[config.mk]
export PLATFORM = asap7
export DESIGN_NAME = kch_window_ctrl
export DESIGN_NICKNAME = d
export VERILOG_FILES = /design/src/rtl/kch_pkg.sv /design/src/rtl/kch_window_ctrl_timeout.sv /design/src/rtl/kch_window_ctrl.sv
export SDC_FILE = /design/constraint.sdc
export NUM_CORES = 1
export LEC_CHECK = 0
export BUFFER_PORTS_ARGS = -buffer_cell BUFx2_ASAP7_75t_R
export CORE_MARGIN = 1.5
export CORE_UTILIZATION = 45
export CORNER = TC
export DETAILED_ROUTE_END_ITERATION = 16
export PLACE_DENSITY = 0.74
export RECOVER_POWER = 25
export SLEW_MARGIN = 20
export SYNTH_ARGS = -nofsm -noshare
export SYNTH_HDL_FRONTEND = slang
export SYNTH_HIERARCHICAL = 1
export SYNTH_MINIMUM_KEEP_SIZE = 0
export SYNTH_SLANG_ARGS = --single-unit
[constraint.sdc]
# times in ps, capacitances in fF
create_clock -name clk -period 430 [get_ports clk]
set_input_delay 43 -clock clk [delete_from_list [all_inputs] [get_ports clk]]
set_output_delay 43 -clock clk [all_outputs]
set_load 3 [all_outputs]
[src/rtl/kch_pkg.sv]
// Shared types and defaults for the KCH collection-window controller.
package kch_pkg;

   localparam int KCH_WORD_WIDTH = 16;

   typedef enum logic [1:0] {
      S_IDLE    = 2'd0,
      S_COLLECT = 2'd1,
      S_EVAL    = 2'd2,
      S_OUTPUT  = 2'd3
   } kch_state_e;

   typedef struct packed {
      logic [KCH_WORD_WIDTH-1:0] id;
      logic [KCH_WORD_WIDTH-1:0] hops;
      logic [KCH_WORD_WIDTH-1:0] qvalue;
   } ch_info_t;

endpackage

[src/rtl/kch_window_ctrl_timeout.sv]
// Inactivity timer for the collection window: load to TIMEOUT_CYCLES, count down, flag terminal count.
module kch_timeout_ctr #(
   parameter int TIMEOUT_CYCLES = 64
) (
   input  logic clk,
   input  logic nrst,
   input  logic load,
   input  logic dec,
   output logic expire
);

   localparam int CW = $clog2(TIMEOUT_CYCLES + 1);

   logic [CW-1:0] count;

   always_ff @(posedge clk or negedge nrst) begin
      if (!nrst)
         count <= '0;
      else if (load)
         count <= CW'(TIMEOUT_CYCLES);
      else if (dec && count != '0)
         count <= count - CW'(1);
   end

   // Terminal count is 1 so the window spans exactly TIMEOUT_CYCLES idle cycles.
   assign expire = (count == CW'(1));

endmodule

[src/rtl/kch_window_ctrl.sv]
// One KCH collection window per heartbeat: open, forward adverts to the selector, close, report the best CH.
//  state     | meaning
//  S_IDLE    | no round active, adverts refused
//  S_COLLECT | window open, adverts accepted and forwarded as sel_en pulses
//  S_EVAL    | window closed, waiting SEL_LATENCY cycles for the selector to settle
//  S_OUTPUT  | result held on res_valid until the consumer takes it
module kch_window_ctrl
   import kch_pkg::*;
#(
   parameter int WORD_WIDTH     = KCH_WORD_WIDTH,
   parameter int TIMEOUT_CYCLES = 64,
   parameter int SEL_LATENCY    = 2
) (
   input  logic                  clk,
   input  logic                  nrst,
   input  logic                  hb_start,
   input  logic [WORD_WIDTH-1:0] hb_chlimit,
   input  logic                  adv_valid,
   output logic                  adv_ready,
   input  logic [WORD_WIDTH-1:0] adv_id,
   input  logic [WORD_WIDTH-1:0] adv_hops,
   input  logic [WORD_WIDTH-1:0] adv_qvalue,
   output logic                  sel_clear,
   output logic                  sel_en,
   output logic [WORD_WIDTH-1:0] sel_id,
   output logic [WORD_WIDTH-1:0] sel_hops,
   output logic [WORD_WIDTH-1:0] sel_q,
   input  logic [WORD_WIDTH-1:0] sel_chosen,
   input  logic [WORD_WIDTH-1:0] sel_hopsch,
   output logic                  res_valid,
   input  logic                  res_ready,
   output logic [WORD_WIDTH-1:0] chosenCH,
   output logic [WORD_WIDTH-1:0] hopsfromCH,
   output logic                  no_ch,
   output logic [WORD_WIDTH-1:0] adv_count
);

   localparam int LW = $clog2(SEL_LATENCY + 1);

   kch_state_e            state;
   logic [WORD_WIDTH-1:0] limit;
   logic [WORD_WIDTH-1:0] cnt_inc;
   logic [LW-1:0]         lat_cnt;
   logic                  accept;
   logic                  limit_hit;
   logic                  expire;
   logic                  timer_load;
   logic                  timer_dec;
   logic                  eval_done;

   assign adv_ready  = (state == S_COLLECT) && !hb_start;
   assign accept     = adv_valid && adv_ready;
   assign cnt_inc    = (adv_count == '1) ? adv_count : adv_count + WORD_WIDTH'(1);
   assign limit_hit  = (limit != '0) && (cnt_inc == limit);
   assign timer_load = hb_start || accept;
   assign timer_dec  = (state == S_COLLECT) && !timer_load;
   // A sel_en still in flight restarts the settle count, so EVAL always waits after the final sample.
   assign eval_done  = (state == S_EVAL) && !sel_en && (lat_cnt == LW'(1));

   kch_timeout_ctr #(.TIMEOUT_CYCLES(TIMEOUT_CYCLES)) u_timeout (
      .clk    (clk),
      .nrst   (nrst),
      .load   (timer_load),
      .dec    (timer_dec),
      .expire (expire)
   );

   always_ff @(posedge clk or negedge nrst) begin
      if (!nrst)
         state <= S_IDLE;
      else if (hb_start)
         state <= S_COLLECT;
      else begin
         case (state)
            S_IDLE:    state <= S_IDLE;
            S_COLLECT: if (accept ? limit_hit : expire) state <= S_EVAL;
            S_EVAL:    if (eval_done) state <= S_OUTPUT;
            S_OUTPUT:  if (res_ready) state <= S_IDLE;
            default:   state <= S_IDLE;
         endcase
      end
   end

   always_ff @(posedge clk or negedge nrst) begin
      if (!nrst) begin
         sel_clear  <= 1'b0;
         sel_en     <= 1'b0;
         sel_id     <= '0;
         sel_hops   <= '0;
         sel_q      <= '0;
         res_valid  <= 1'b0;
         chosenCH   <= '1;
         hopsfromCH <= '1;
         no_ch      <= 1'b0;
         adv_count  <= '0;
         limit      <= '0;
         lat_cnt    <= LW'(SEL_LATENCY);
      end else begin
         sel_clear <= hb_start;
         sel_en    <= accept;
         if (accept) begin
            sel_id   <= adv_id;
            sel_hops <= adv_hops;
            sel_q    <= adv_qvalue;
         end

         if (state != S_EVAL || sel_en)
            lat_cnt <= LW'(SEL_LATENCY);
         else if (lat_cnt != LW'(1))
            lat_cnt <= lat_cnt - LW'(1);

         if (hb_start) begin
            limit     <= hb_chlimit;
            adv_count <= '0;
            no_ch     <= 1'b0;
            res_valid <= 1'b0;
         end else begin
            if (accept)
               adv_count <= cnt_inc;
            if (eval_done) begin
               res_valid <= 1'b1;
               if (adv_count == '0) begin
                  no_ch      <= 1'b1;
                  chosenCH   <= '1;
                  hopsfromCH <= '1;
               end else begin
                  chosenCH   <= sel_chosen;
                  hopsfromCH <= sel_hopsch;
               end
            end
            if (state == S_OUTPUT && res_ready)
               res_valid <= 1'b0;
         end
      end
   end

endmodule

==> results.md, run 1 <==
- Status: complete, but fails checks
- Failing checks: max-slew violations
- Max-slew headroom at the worst pin: -15.4%
- Row count: 53
- Max incr delay on CP: roughly 80 ps
- M4 Track Usage GR: roughly 2.7%
- CTS buffer count: 17
- Post-Route WL: roughly 2400 µm
- Critical path arrival: between 400 and 500 ps
- Final Max Slew Viols: between 60 and 70
- DIE AREA: ~310 µm²
- # diodes: 0
- Number of buffers added on ports: 201
- M2 wire length: approximately 800 µm
- Pre-antenna DRT Iters: 3
- Most common cell after layout, fill and taps aside: BUFx2
- Final Hold Viols: 0
- Post-Layout Cell Count: roughly 1200
- TritonCTS clock tree: done
- Clk Latency, worst-skew pair: around 83 ps
- Clk sinks: ~130
- Yosys cell types: 40
- Worst Path Buf+Inv: 0
- Period utilization: roughly 98%
- Synth Register Bits: about 130
- Final setup viols: 0
- Setup TNS: 0 ps
- WL M4: between 200 and 250 µm
- Detail Route M3 WL: approximately 1300 µm
- Syn-to-layout area delta: 38.4%
- Startpoint types: flip-flop
- Initial Util: about 46%
- Most frequent cells in the layout: BUFx2, DFFASRHQNx1, TIEHIx1
- Post-DP HPWL: between 1500 and 2000 µm
- Nets: between 1000 and 1500
- Post-CTS sizing: 0
- GRT M2 Usage: approximately 19%
- # DRC: 0
- Synth top area cells: DFFASRHQNx1, AO21x1, INVx1
- Max Freq: ~2400 MHz
- Synth Warn #: 33
- Crit-path cells: OR4x1 -> OR3x1 -> OR3x1 -> AOI22x1 -> XNOR2x2 -> OR5x1 -> OA211x2 -> OR3x1
- GRT Total Usage: roughly a tenth
- Post-route antenna net violation count: 0
- Placed inst area: 117 µm²
- Gr busiest metal: M3
- Share of layout cells above drive strength 1: 43.8%
- Hold WS: about 9.5 ps
- Post-synthesis compound-gate area fraction: roughly a fifth
- Mapped cell area: ~96 µm²
- Die Wd: between 15 and 20 µm
- Iteration-0 DRC count of the detailed router: 120
- DP Cell Count: 1069
- Max stage delay cell, worst path: DFFASRHQNx1
- Via-per-instance ratio: between 6 and 7
- Fin Clk Skew: between 5 and 6 ps
- Die Y: between 15 and 20 µm
- Tightest Pin Transition: 369 ps
- Post-synthesis simple-gate area fraction: ~17%
- GPL Wtd Cong: 0.569
- Grt total ovfl: 0
- Worst path most repeated cell: OR3x1
- Yosys top cell area share: 50.4%
- Number of hold buffers added after cts: 130
- Seq/Total Area, Yosys: 50.4%
- Max-cap violations: 0
- Hold WC Path Type: input pin to flip-flop
- Util after Layout: between 60% and 70%
- CP delay by family, top: simple AND/OR/NAND/NOR gates
- Area share of fa/ha/maj cells after synthesis: 0%
- Mapped Cells: between 600 and 700
- Max VDD drop: 3.05 mV
- Largest net degree at the start of global routing: 67
- Vias: 7997
- RSZ-0062 raised after global routing: false
- First-pass GRT wire length: approximately 3700 µm
- Root buffer cell: BUFx4
- DR WL/cell: approximately 2.0 µm
- GR Util M3: 20.4%
- Crit path kind: flip-flop to flip-flop
- Post-route minimum period: 420 ps
- CTS H-tree depth: 4
- Crit Path Max Fanout: 7
- I/O Pins: a little over 200
- Vias in the first global route: roughly 7400
- Main combinational cell family by area after synthesis: compound AO/OA/AOI/OAI gates
- Yosys top cell by area: DFFASRHQNx1
- Power per cell area: between 10000 and 15000 nW/µm²
- Leak: approximately 0.094 µW
- Clk slew on worst S/H paths: around 15 ps
- XOR/XNOR Fraction of Synth Area: around 3.4%
- Final Cell Area: around 130 µm²
- # Post-CTS Setup Buffers: 0
- CTS max path bufs: 2
- Required @ worst endpoint: ~500 ps
- Syn Area/Cell: between 0.1 and 0.15 µm²
- Crit path capture type: flip-flop
- Core box area: roughly 210 µm²
==> cell type report <==
type / instances / area, µm²
fillers: 1040 / 75.6
tie cells: 127 / 5.55
multi-input cells: 361 / 38.1
repair buffers: 367 / 27.1
clock inverters: 11 / 1.01
flip-flops and latches: 127 / 48.1
well taps: 106 / 3.09
clock buffers: 20 / 3.92
inverters: 123 / 5.38
==> routing by layer <==
metal  share of wire (%)  vias up
M7                     0        -
M6                     0        0
M5                   7.0        0
M4                   8.2      160
M3                    52      545
M2                    33     4292
M1                     -     3000
==> report_power, final <==
part	leakage [µW]	total (µW)	switching (µW)	internal, µW
combinational	0.0655	522	288	234
clock	0.00702	353	152	200
sequential	0.0214	448	39.7	409
total	0.0939	1320	480	843
==> path summary, 6_finish.rpt <==
path                                      end  slack [ps]                from  cells past startpoint
setup / recovery                     state[0]          10        adv_count[4]                      8
hold / removal                   sel_hops[11]          10        adv_hops[11]                      4
setup reg to reg                     state[0]          10        adv_count[4]                      8
hold reg to reg            u_timeout/count[6]          67  u_timeout/count[6]                      1
max in group asynchronous           limit[11]         160                nrst                      3
min in group asynchronous        sel_hops[15]          27                nrst                      2
==> flip-flops by register name (all words and copies together) (netlist names), 7 cells and up <==
register,cells
u_timeout/count,7
sel_hops,16
limit,16
adv_count,16
sel_id,16
chosenCH,16
sel_q,16
hopsfromCH,16
==> cells by family after synthesis <==
| kind of cell | after synthesis |
|---|---|
| AO/OA/AOI/OAI | 173 |
| other | 2 |
| XOR/XNOR | 20 |
| flip-flops | 127 |
| AND/OR/NAND/NOR | 168 |
| buffers and inverters | 170 |
==> synth_stat cells <==
cell         instances
AND2x2              11
AND3x1              57
AND3x2               1
AND4x1               7
AND4x2               1
AND5x1               4
AND5x2               1
AO21x1              81
AO21x2               1
AO221x1              2
AO22x1               1
AO32x1               2
AOI211x1             2
AOI21x1              5
AOI221x1             1
AOI22x1              2
BUFx2               35
BUFx3                7
BUFx6f               5
DFFASRHQNx1        127
INVx1              123
NAND2x1             15
NAND3x1              1
NAND3x2              1
NOR2x1              26
NOR3x1               2
OA211x2              3
OA21x2              22
OA222x2              2
OA22x2              32
OA31x2               1
OAI21x1             15
OAI22x1              1
OR2x2                3
OR3x1               22
OR4x1               12
OR5x1                4
TIEHIx1              2
XNOR2x2             14
XOR2x2               6
==> stage by stage <==
step / total power (µW) / setup WS [ps]
floorplan: 811 / 31.3
global placement: 952 / 24.4
detailed placement: 954 / 20.3
CTS: 1330 / 15.6
global route: 1370 / 0.709
finish: 1320 / 9.75
==> worst min-delay path: cells and delay by family <==
family / cells / cell delay (ps)
buf+inv: 2 / 32
simple gates: 1 / 14
compound gates: 1 / 17
(Power assumes the default switching activity.)
==> run 2, diff against run 1 <==
--- a/config.mk
+++ b/config.mk
@@ -15,6 +15,4 @@
 export SLEW_MARGIN = 20
 export SYNTH_ARGS = -nofsm -noshare
 export SYNTH_HDL_FRONTEND = slang
-export SYNTH_HIERARCHICAL = 1
-export SYNTH_MINIMUM_KEEP_SIZE = 0
 export SYNTH_SLANG_ARGS = --single-unit
==> run 2 against run 1 <==
Compared with the run above:
- cell count grew 1.0%
- maximum frequency increased by 2.0%
- via count grew 1.7%
- flip-flop and latch count unchanged
- combinational power rose by 6.7%
- first-iteration DRC count is 48% higher
- clock power rose by 3%
- largest cell class unchanged
- total power is 4.8% higher
- die area shrank 1.4%
- area after synthesis decreased by 1.7%
- the run still ends with max-slew violations unresolved
- critical path type is now flip-flop to output port
==> results.md, run 2 <==
- Nets: 1237 (+0.98%)
- Failing checks: max-slew violations
- Post-DP HPWL: 1700 µm (about the same)
- Post-route antenna net violation count: 0 (unchanged)
- Post-Route WL: 2450 µm (+0.33%)
- Final setup viols: 0 (unchanged)
- Placed inst area: 116 µm² (-0.83%)
- Clk Latency, worst-skew pair: 84 ps (about the same)
- DP Cell Count: 1080 (+1.0%)
- Clk sinks: 127 (unchanged)
- Clock share of power: 26.3% (-0.4 points)
- Sequential Power Share: 33.6% (-0.3 points)
- Sw Pwr: 488 µW (+1.9%)
- Tightest Pin Transition: 333 ps (-36.1 ps)
- CTS buffer count: 17 (unchanged)
- Row count: 53 (unchanged)
- Final Max Slew Viols: 46 (-27%)
- Setup TNS: 0 ps (unchanged)
- Root buffer cell: BUFx4
- Synth top area cells: DFFASRHQNx1, AO21x1, AND3x1
- I/O Pins: 202 (unchanged)
- GRT Total Usage: 9.66% (+0.24 points)
- Max Freq: 2430 MHz (+2.0%)
- Post-Layout Cell Count: 1255 (+1.0%)
- DIE AREA: 305 µm² (-1.4%)
- Crit path kind: flip-flop to output port
- Startpoint types: flip-flop
- Core box area: 206 µm² (-0.74%)
- Status: complete, but fails checks
- Max-cap violations: 0 (unchanged)
- Fillers: 1100 (+5.8%)
- Syn-to-layout area delta: 40.1%
- Required @ worst endpoint: 387 ps (-117 ps)
- # diodes: 0 (unchanged)
- CTS max path bufs: 2 (unchanged)
- Number of buffers added on ports: 201 (unchanged)
- Die Y: 17.5 µm (-0.69%)
- Yosys cell types: 37 (-7.5%)
- Post-route minimum period: 412 ps (-8.15 ps)
- Synth Warn #: 1 (-97%)
- Max stage delay cell, worst path: DFFASRHQNx1
- Crit-path cells: INVx1 -> AND3x1 -> BUFx3 -> BUFx2
- Vias: 8130 (+1.7%)
- Max incr delay on CP: 84 ps (+5 ps)
- Area of the multi-input gates: 37.3 µm² (-2.1%)
- Top cells by count, synth: DFFASRHQNx1, AO21x1, INVx1, AND3x1, OA21x2
- Syn Area/Cell: 0.142 µm² (-2.0%)
- Final Cell Area: 132 µm² (-0.44%)
- Iteration-0 DRC count of the detailed router: 178 (+48%)
- RSZ-0062 raised after global routing: false
- Mapped Cells: 662 (+0.30%)
- Hold WC Path Type: input pin to flip-flop
- Fin Clk Skew: 5.54 ps (+0.0627 ps)
- Yosys top cell area share: 51.2% (+0.85 points)
- Die Wd: 17.5 µm (-0.69%)
- Pre-antenna DRT Iters: 4 (+1)
- Yosys top cell by area: DFFASRHQNx1
- Most common cell after layout, fill and taps aside: BUFx2
- # Post-CTS Setup Buffers: 0 (unchanged)
- Vias in the first global route: 7563 (+2.6%)
- Leak: 0.101 µW (+7.3%)
- Crit path capture type: output port
- Top-count cell post-synth: DFFASRHQNx1
- Synth Register Bits: 127 (unchanged)
- DR WL/cell: 1.95 µm (-0.71%)
- Most frequent cells in the layout: BUFx2, DFFASRHQNx1, TIEHIx1
- Final Hold Viols: 0 (unchanged)
- Mapped cell area: 94.0 µm² (-1.7%)
- Max-slew headroom at the worst pin: -4.12% (+11 points)
- Initial Util: 45.6% (-0.43 points)
- # DRC: 0 (unchanged)
- GPL Wtd Cong: 0.586 (+2.9%)
- Sw frac: 35.2% (-1.0 points)
- Max VDD drop: 3.58 mV (+18%)
- TritonCTS clock tree: done
- Grt total ovfl: 0 (unchanged)
- Predominant post-synthesis flop cell: DFFASRHQNx1
- Largest net degree at the start of global routing: 58 (-13%)
- Critical path arrival: 369 ps (-125 ps)
- Power Internal: 897 µW (+6.4%)
- Via-per-instance ratio: 6.48 (+0.61%)
- Sequential Area: 48.1 µm² (unchanged)
- Power per cell area: 10500 nW/µm² (+5.2%)
- CTS H-tree depth: 4 (unchanged)
- Comb power frac: 40.2% (+0.7 points)
- First-pass GRT wire length: 3820 µm (+3.2%)
- Share of layout cells above drive strength 1: 43.6% (-0.15 points)
- Period utilization: 95.8% (-1.9 points)
- Post-synth ARST share: 100% (unchanged)
- Clk slew on worst S/H paths: 16 ps (about the same)
- Seq/Total Area, Yosys: 51.2% (+0.85 points)
- Crit Path Max Fanout: 49 (+42)
run 2: cell types whose count changed after synthesis, sizes merged, moves of 6 or more:
cell and change:
AO21 +35, OA22 -32, OA21 +25, INV -9
OR2 +7, NOR2 -6
run 2: cell families after synthesis:
kind of cell / Yosys count / share of synthesized area (%)
xor+xnor: 15 / 2.57
buf+inv: 157 / 9.09
other cells: 1 / 0.0465
compound gates: 202 / 21.0
flops: 127 / 51.2
simple gates: 160 / 16.1
run 2: power by group through the flow:
stage	Sequential, µW	Combinational, µW	Clock [µW]
detailed placement	471	534	0
global route	470	582	381
global placement	469	532	0
finish	465	557	364
CTS	465	557	368
floorplan	463	384	0
run 2: worst max-delay path, delay by kind of cell (launching register included):
family	cells	cell delay (ps)
buf+inv	3	146
flops	1	84
simple gates	1	39
run 2: metrics by stage:
stage	hold WS, ps	utilization, %	setup WS (ps)	total power (µW)
3_5_place_dp	66.4	56.3	39.6	1000
4_1_cts	0.00840	63.7	21.1	1390
3_3_place_gp	65.7	56.3	41.8	1000
5_1_grt	3.65	63.8	2.27	1430
2_1_floorplan	16.3	-	42.8	847
6_report	7.80	63.8	17.9	1390
run 2: layer usage:
| layer | global-route usage, % | up-vias | routed length [µm] |
|---|---|---|---|
| M1 | - | 3030 | - |
| M2 | 21.3 | 4332 | 815 |
| M3 | 19.5 | 623 | 1210 |
| M4 | 3.14 | 141 | 287 |
| M5 | 3.30 | 2 | 135 |
| M6 | 0 | 2 | 0 |
| M7 | 0 | - | 0 |
run 2: final timing paths:
kind	start	endpoint	slack, ps	cells past startpoint
min in group asynchronous	nrst	sel_hops[0]	36	3
worst min register to register	u_timeout.count[6]	u_timeout.count[6]	65	2
worst max register to register	adv_count[11]	state[1]	28	9
worst min-delay path	adv_hops[1]	sel_hops[1]	8	4
max in group asynchronous	nrst	sel_id[1]	196	4
worst max-delay path	state[0]	adv_ready	18	4
run 2: final cells by class:
class                      count  area share [%]
clock buffer                  25            3.45
clock inverter                 7           0.443
inverter                     114            3.79
multi-input combinational    377            28.3
sequential                   127            36.6
tap                          106            2.35
tie                          127            4.22
timing repair buffer         372            20.9
run 2: what timing repair did:
item,4_1_cts,5_1_grt
gates resized for setup,0,0
hold endpoints to repair,117,10
hold buffers,138,5
==> run 3, diff against run 2 <==
==> constraint.sdc (replaced) <==
# times in ps, capacitances in fF
create_clock -name clk -period 405 [get_ports clk]
set_input_delay 40.5 -clock clk [delete_from_list [all_inputs] [get_ports clk]]
set_output_delay 40.5 -clock clk [all_outputs]
set_load 3 [all_outputs]
==> run 3 against run 2 <==
Compared with the run above:
- the run now ends clean
- sequential power grew 5.8%
- count of clock-buffer cells in the layout is the same
- sequential share of layout area shrank 0.16 points
- die area is the same
- utilization grew 0.28 points
- combinational power grew 6.8%
- clock skew grew 0.24 ps
- non-clock buffer count grew 5
- first-iteration DRC count shrank 30%
- setup slack gained 1.6 ps
- hold slack lost 1.2 ps
==> results.md, run 3 (synthesis results as in run 2) <==
- Status: finished, final reports clean
- Max Freq: roughly 2600 MHz
- Power per cell area: 11200 nW/µm² (+6.6%)
- Nets: 1242 (+0.40%)
- Syn-to-layout area delta: 40.7%
- Row count: 53 (unchanged)
- DIE AREA: 305 µm² (unchanged)
- GPL Wtd Cong: 0.568 (-3.0%)
- Initial Util: 45.6% (unchanged)
- DR WL/cell: 1.93 µm (-1.2%)
- Post-route antenna net violation count: 0 (unchanged)
- Worst r2r src: adv_count[3]
- Final Hold Viols: 0 (unchanged)
- Fin Clk Skew: 5.78 ps (+0.237 ps)
- Root buffer cell: BUFx4
- Number of buffers added on ports: 201 (unchanged)
- Die Wd: 17.5 µm (unchanged)
- Post-route minimum period: about 390 ps
- DP Cell Count: 1084 (+0.37%)
- First-pass GRT wire length: 3810 µm (-0.34%)
- Power Internal: 964 µW (+7.4%)
- Post-Layout Cell Count: 1259 (+0.32%)
- Worst hold stages: 4 (unchanged)
- M2 wire length: 804 µm (-1.3%)
- Post-DP HPWL: 1690 µm (-0.69%)
- Clk Latency, worst-skew pair: 84 ps (about the same)
- CTS H-tree depth: 4 (unchanged)
- GRT Total Usage: 9.63% (-0.034 points)
- CTS max path bufs: 2 (unchanged)
- Period utilization: a little over nine tenths
- Pre-antenna DRT Iters: 6 (+2)
- Clk sinks: 127 (unchanged)
- Comb power frac: 40.1% (about the same)
- Worst r2r dst: state[1]
- Max VDD drop: 4.23 mV (+18%)
- WL M4: 284 µm (-1.0%)
- Startpoint types: flip-flop
- Die Y: 17.5 µm (unchanged)
- CTS buffer count: 17 (unchanged)
- Setup TNS: 0 ps (unchanged)
- Hold WC Path Type: input pin to flip-flop
- Max-cap violations: 0 (unchanged)
- Detail Route M3 WL: 1190 µm (-1.8%)
- Post-Route WL: 2430 µm (-0.90%)
- Hold path start: adv_id[10]
- Most common cell after layout, fill and taps aside: BUFx2
- Post-CTS sizing: 0 (unchanged)
- Sw Pwr: 520 µW (+6.5%)
- Total power: 1480 µW (+7.1%)
- Critical path arrival: 449 ps (+80 ps)
- Leak: 0.102 µW (+1.4%)
- Final Max Slew Viols: 0 (-100%)
- Iteration-0 DRC count of the detailed router: 124 (-30%)
- RSZ-0062 raised after global routing: false
- Flop-to-flop setup slack: 20 ps (-9 ps)
- Hold EP: sel_id[10]
- Max-slew headroom at the worst pin: 4.01% (+8.1 points)
- Vias: 8150 (+0.25%)
- Reg2reg path depth: 8 (-1)
- Core box area: 206 µm² (unchanged)
- Required @ worst endpoint: 468 ps (+81 ps)
- # DRC: 0 (unchanged)
- Largest net degree at the start of global routing: 57 (-1.7%)
- Via-per-instance ratio: 6.47 (about the same)
- Share of layout cells above drive strength 1: 43.8% (+0.20 points)
- I/O Pins: 202 (unchanged)
- Most frequent cells in the layout: BUFx2, DFFASRHQNx1, TIEHIx1
- Sw frac: 35.0% (-0.20 points)
- Crit path kind: flip-flop to flip-flop
- Crit Path Max Fanout: 7 (-86%)
- Sequential Power Share: 33.1% (-0.5 points)
- Clk slew on worst S/H paths: 15 ps (about the same)
- TritonCTS clock tree: done
- Final setup viols: 0 (unchanged)
- Vias in the first global route: 7675 (+1.5%)
- Grt total ovfl: 0 (unchanged)
- Crit path capture type: flip-flop
- Tightest Pin Transition: 307 ps (-26.0 ps)
- Clock share of power: 26.7% (+0.4 points)
- # diodes: 0 (unchanged)
- # Post-CTS Setup Buffers: 0 (unchanged)
run 3: power groups by stage:
stage          registers, µW  logic (µW)  clock network (µW)
2_1_floorplan            492         407                   0
3_3_place_gp             496         569                   0
3_5_place_dp             497         571                   0
4_1_cts                  491         596                 403
5_1_grt                  497         623                 415
6_report                 492         595                 397
run 3: what timing repair did:
action	4_1_cts	5_1_grt
hold buffers	143	1
setup endpoints to repair	0	0
hold endpoints to repair	115	6
run 3: per-layer routing:
layer	vias up	track usage, %	part of all wire [%]
M1	3038	-	-
M2	4344	21.0	33
M3	619	19.5	49
M4	143	3.00	12
M5	4	3.71	6.1
M6	2	0	0
M7	-	0	0
run 3: area by class of cell:
cell class	count	area (µm²)
Fill cell	1099	74.1
Sequential cell	127	48.1
Tie cell	127	5.55
Multi-Input combinational cell	377	37.3
Inverter	114	4.99
Tap cell	106	3.09
Clock buffer	25	4.71
Clock inverter	6	0.525
Timing Repair Buffer	377	28.0
run 3: worst max-delay path: stages, from the launching register on:
cell	delay [ps]
DFFASRHQNx1	61
OR4x2	61
OR3x2	51
AO32x1	41
XOR2x2	36
AND4x1	29
AND5x1	42
AO21x1	20
OA21x2	21
run 3: through the flow:
| step | utilization [%] | area, µm² | worst slack [ps] | hold slack (ps) |
|---|---|---|---|---|
| 2_1_floorplan | - | 99.5 | 17.8 | 13.8 |
| 3_3_place_gp | 56.6 | 117 | 32.0 | 64.2 |
| 3_5_place_dp | 56.6 | 117 | 30.2 | 64.3 |
| 4_1_cts | 64.2 | 132 | 23.0 | 0.534 |
| 5_1_grt | 64.1 | 132 | 12.7 | 2.00 |
| 6_report | 64.1 | 132 | 19.5 | 6.60 |
run 3: how the worst max path moves through the flow:
| stage | from | end | slack [ps] | depth (start not counted) |
|---|---|---|---|---|
| final | adv_count[3] | state[1] | 20 | 8 |
| after global routing | adv_count[3] | state[1] | 13 | 9 |
| after CTS | adv_count[3] | state[1] | 23 | 8 |
| after detailed placement | adv_count[3] | state[1] | 30 | 8 |
| after global placement | adv_count[3] | state[1] | 32 | 9 |
| after floorplan | adv_count[5] | state[1] | 18 | 10 |
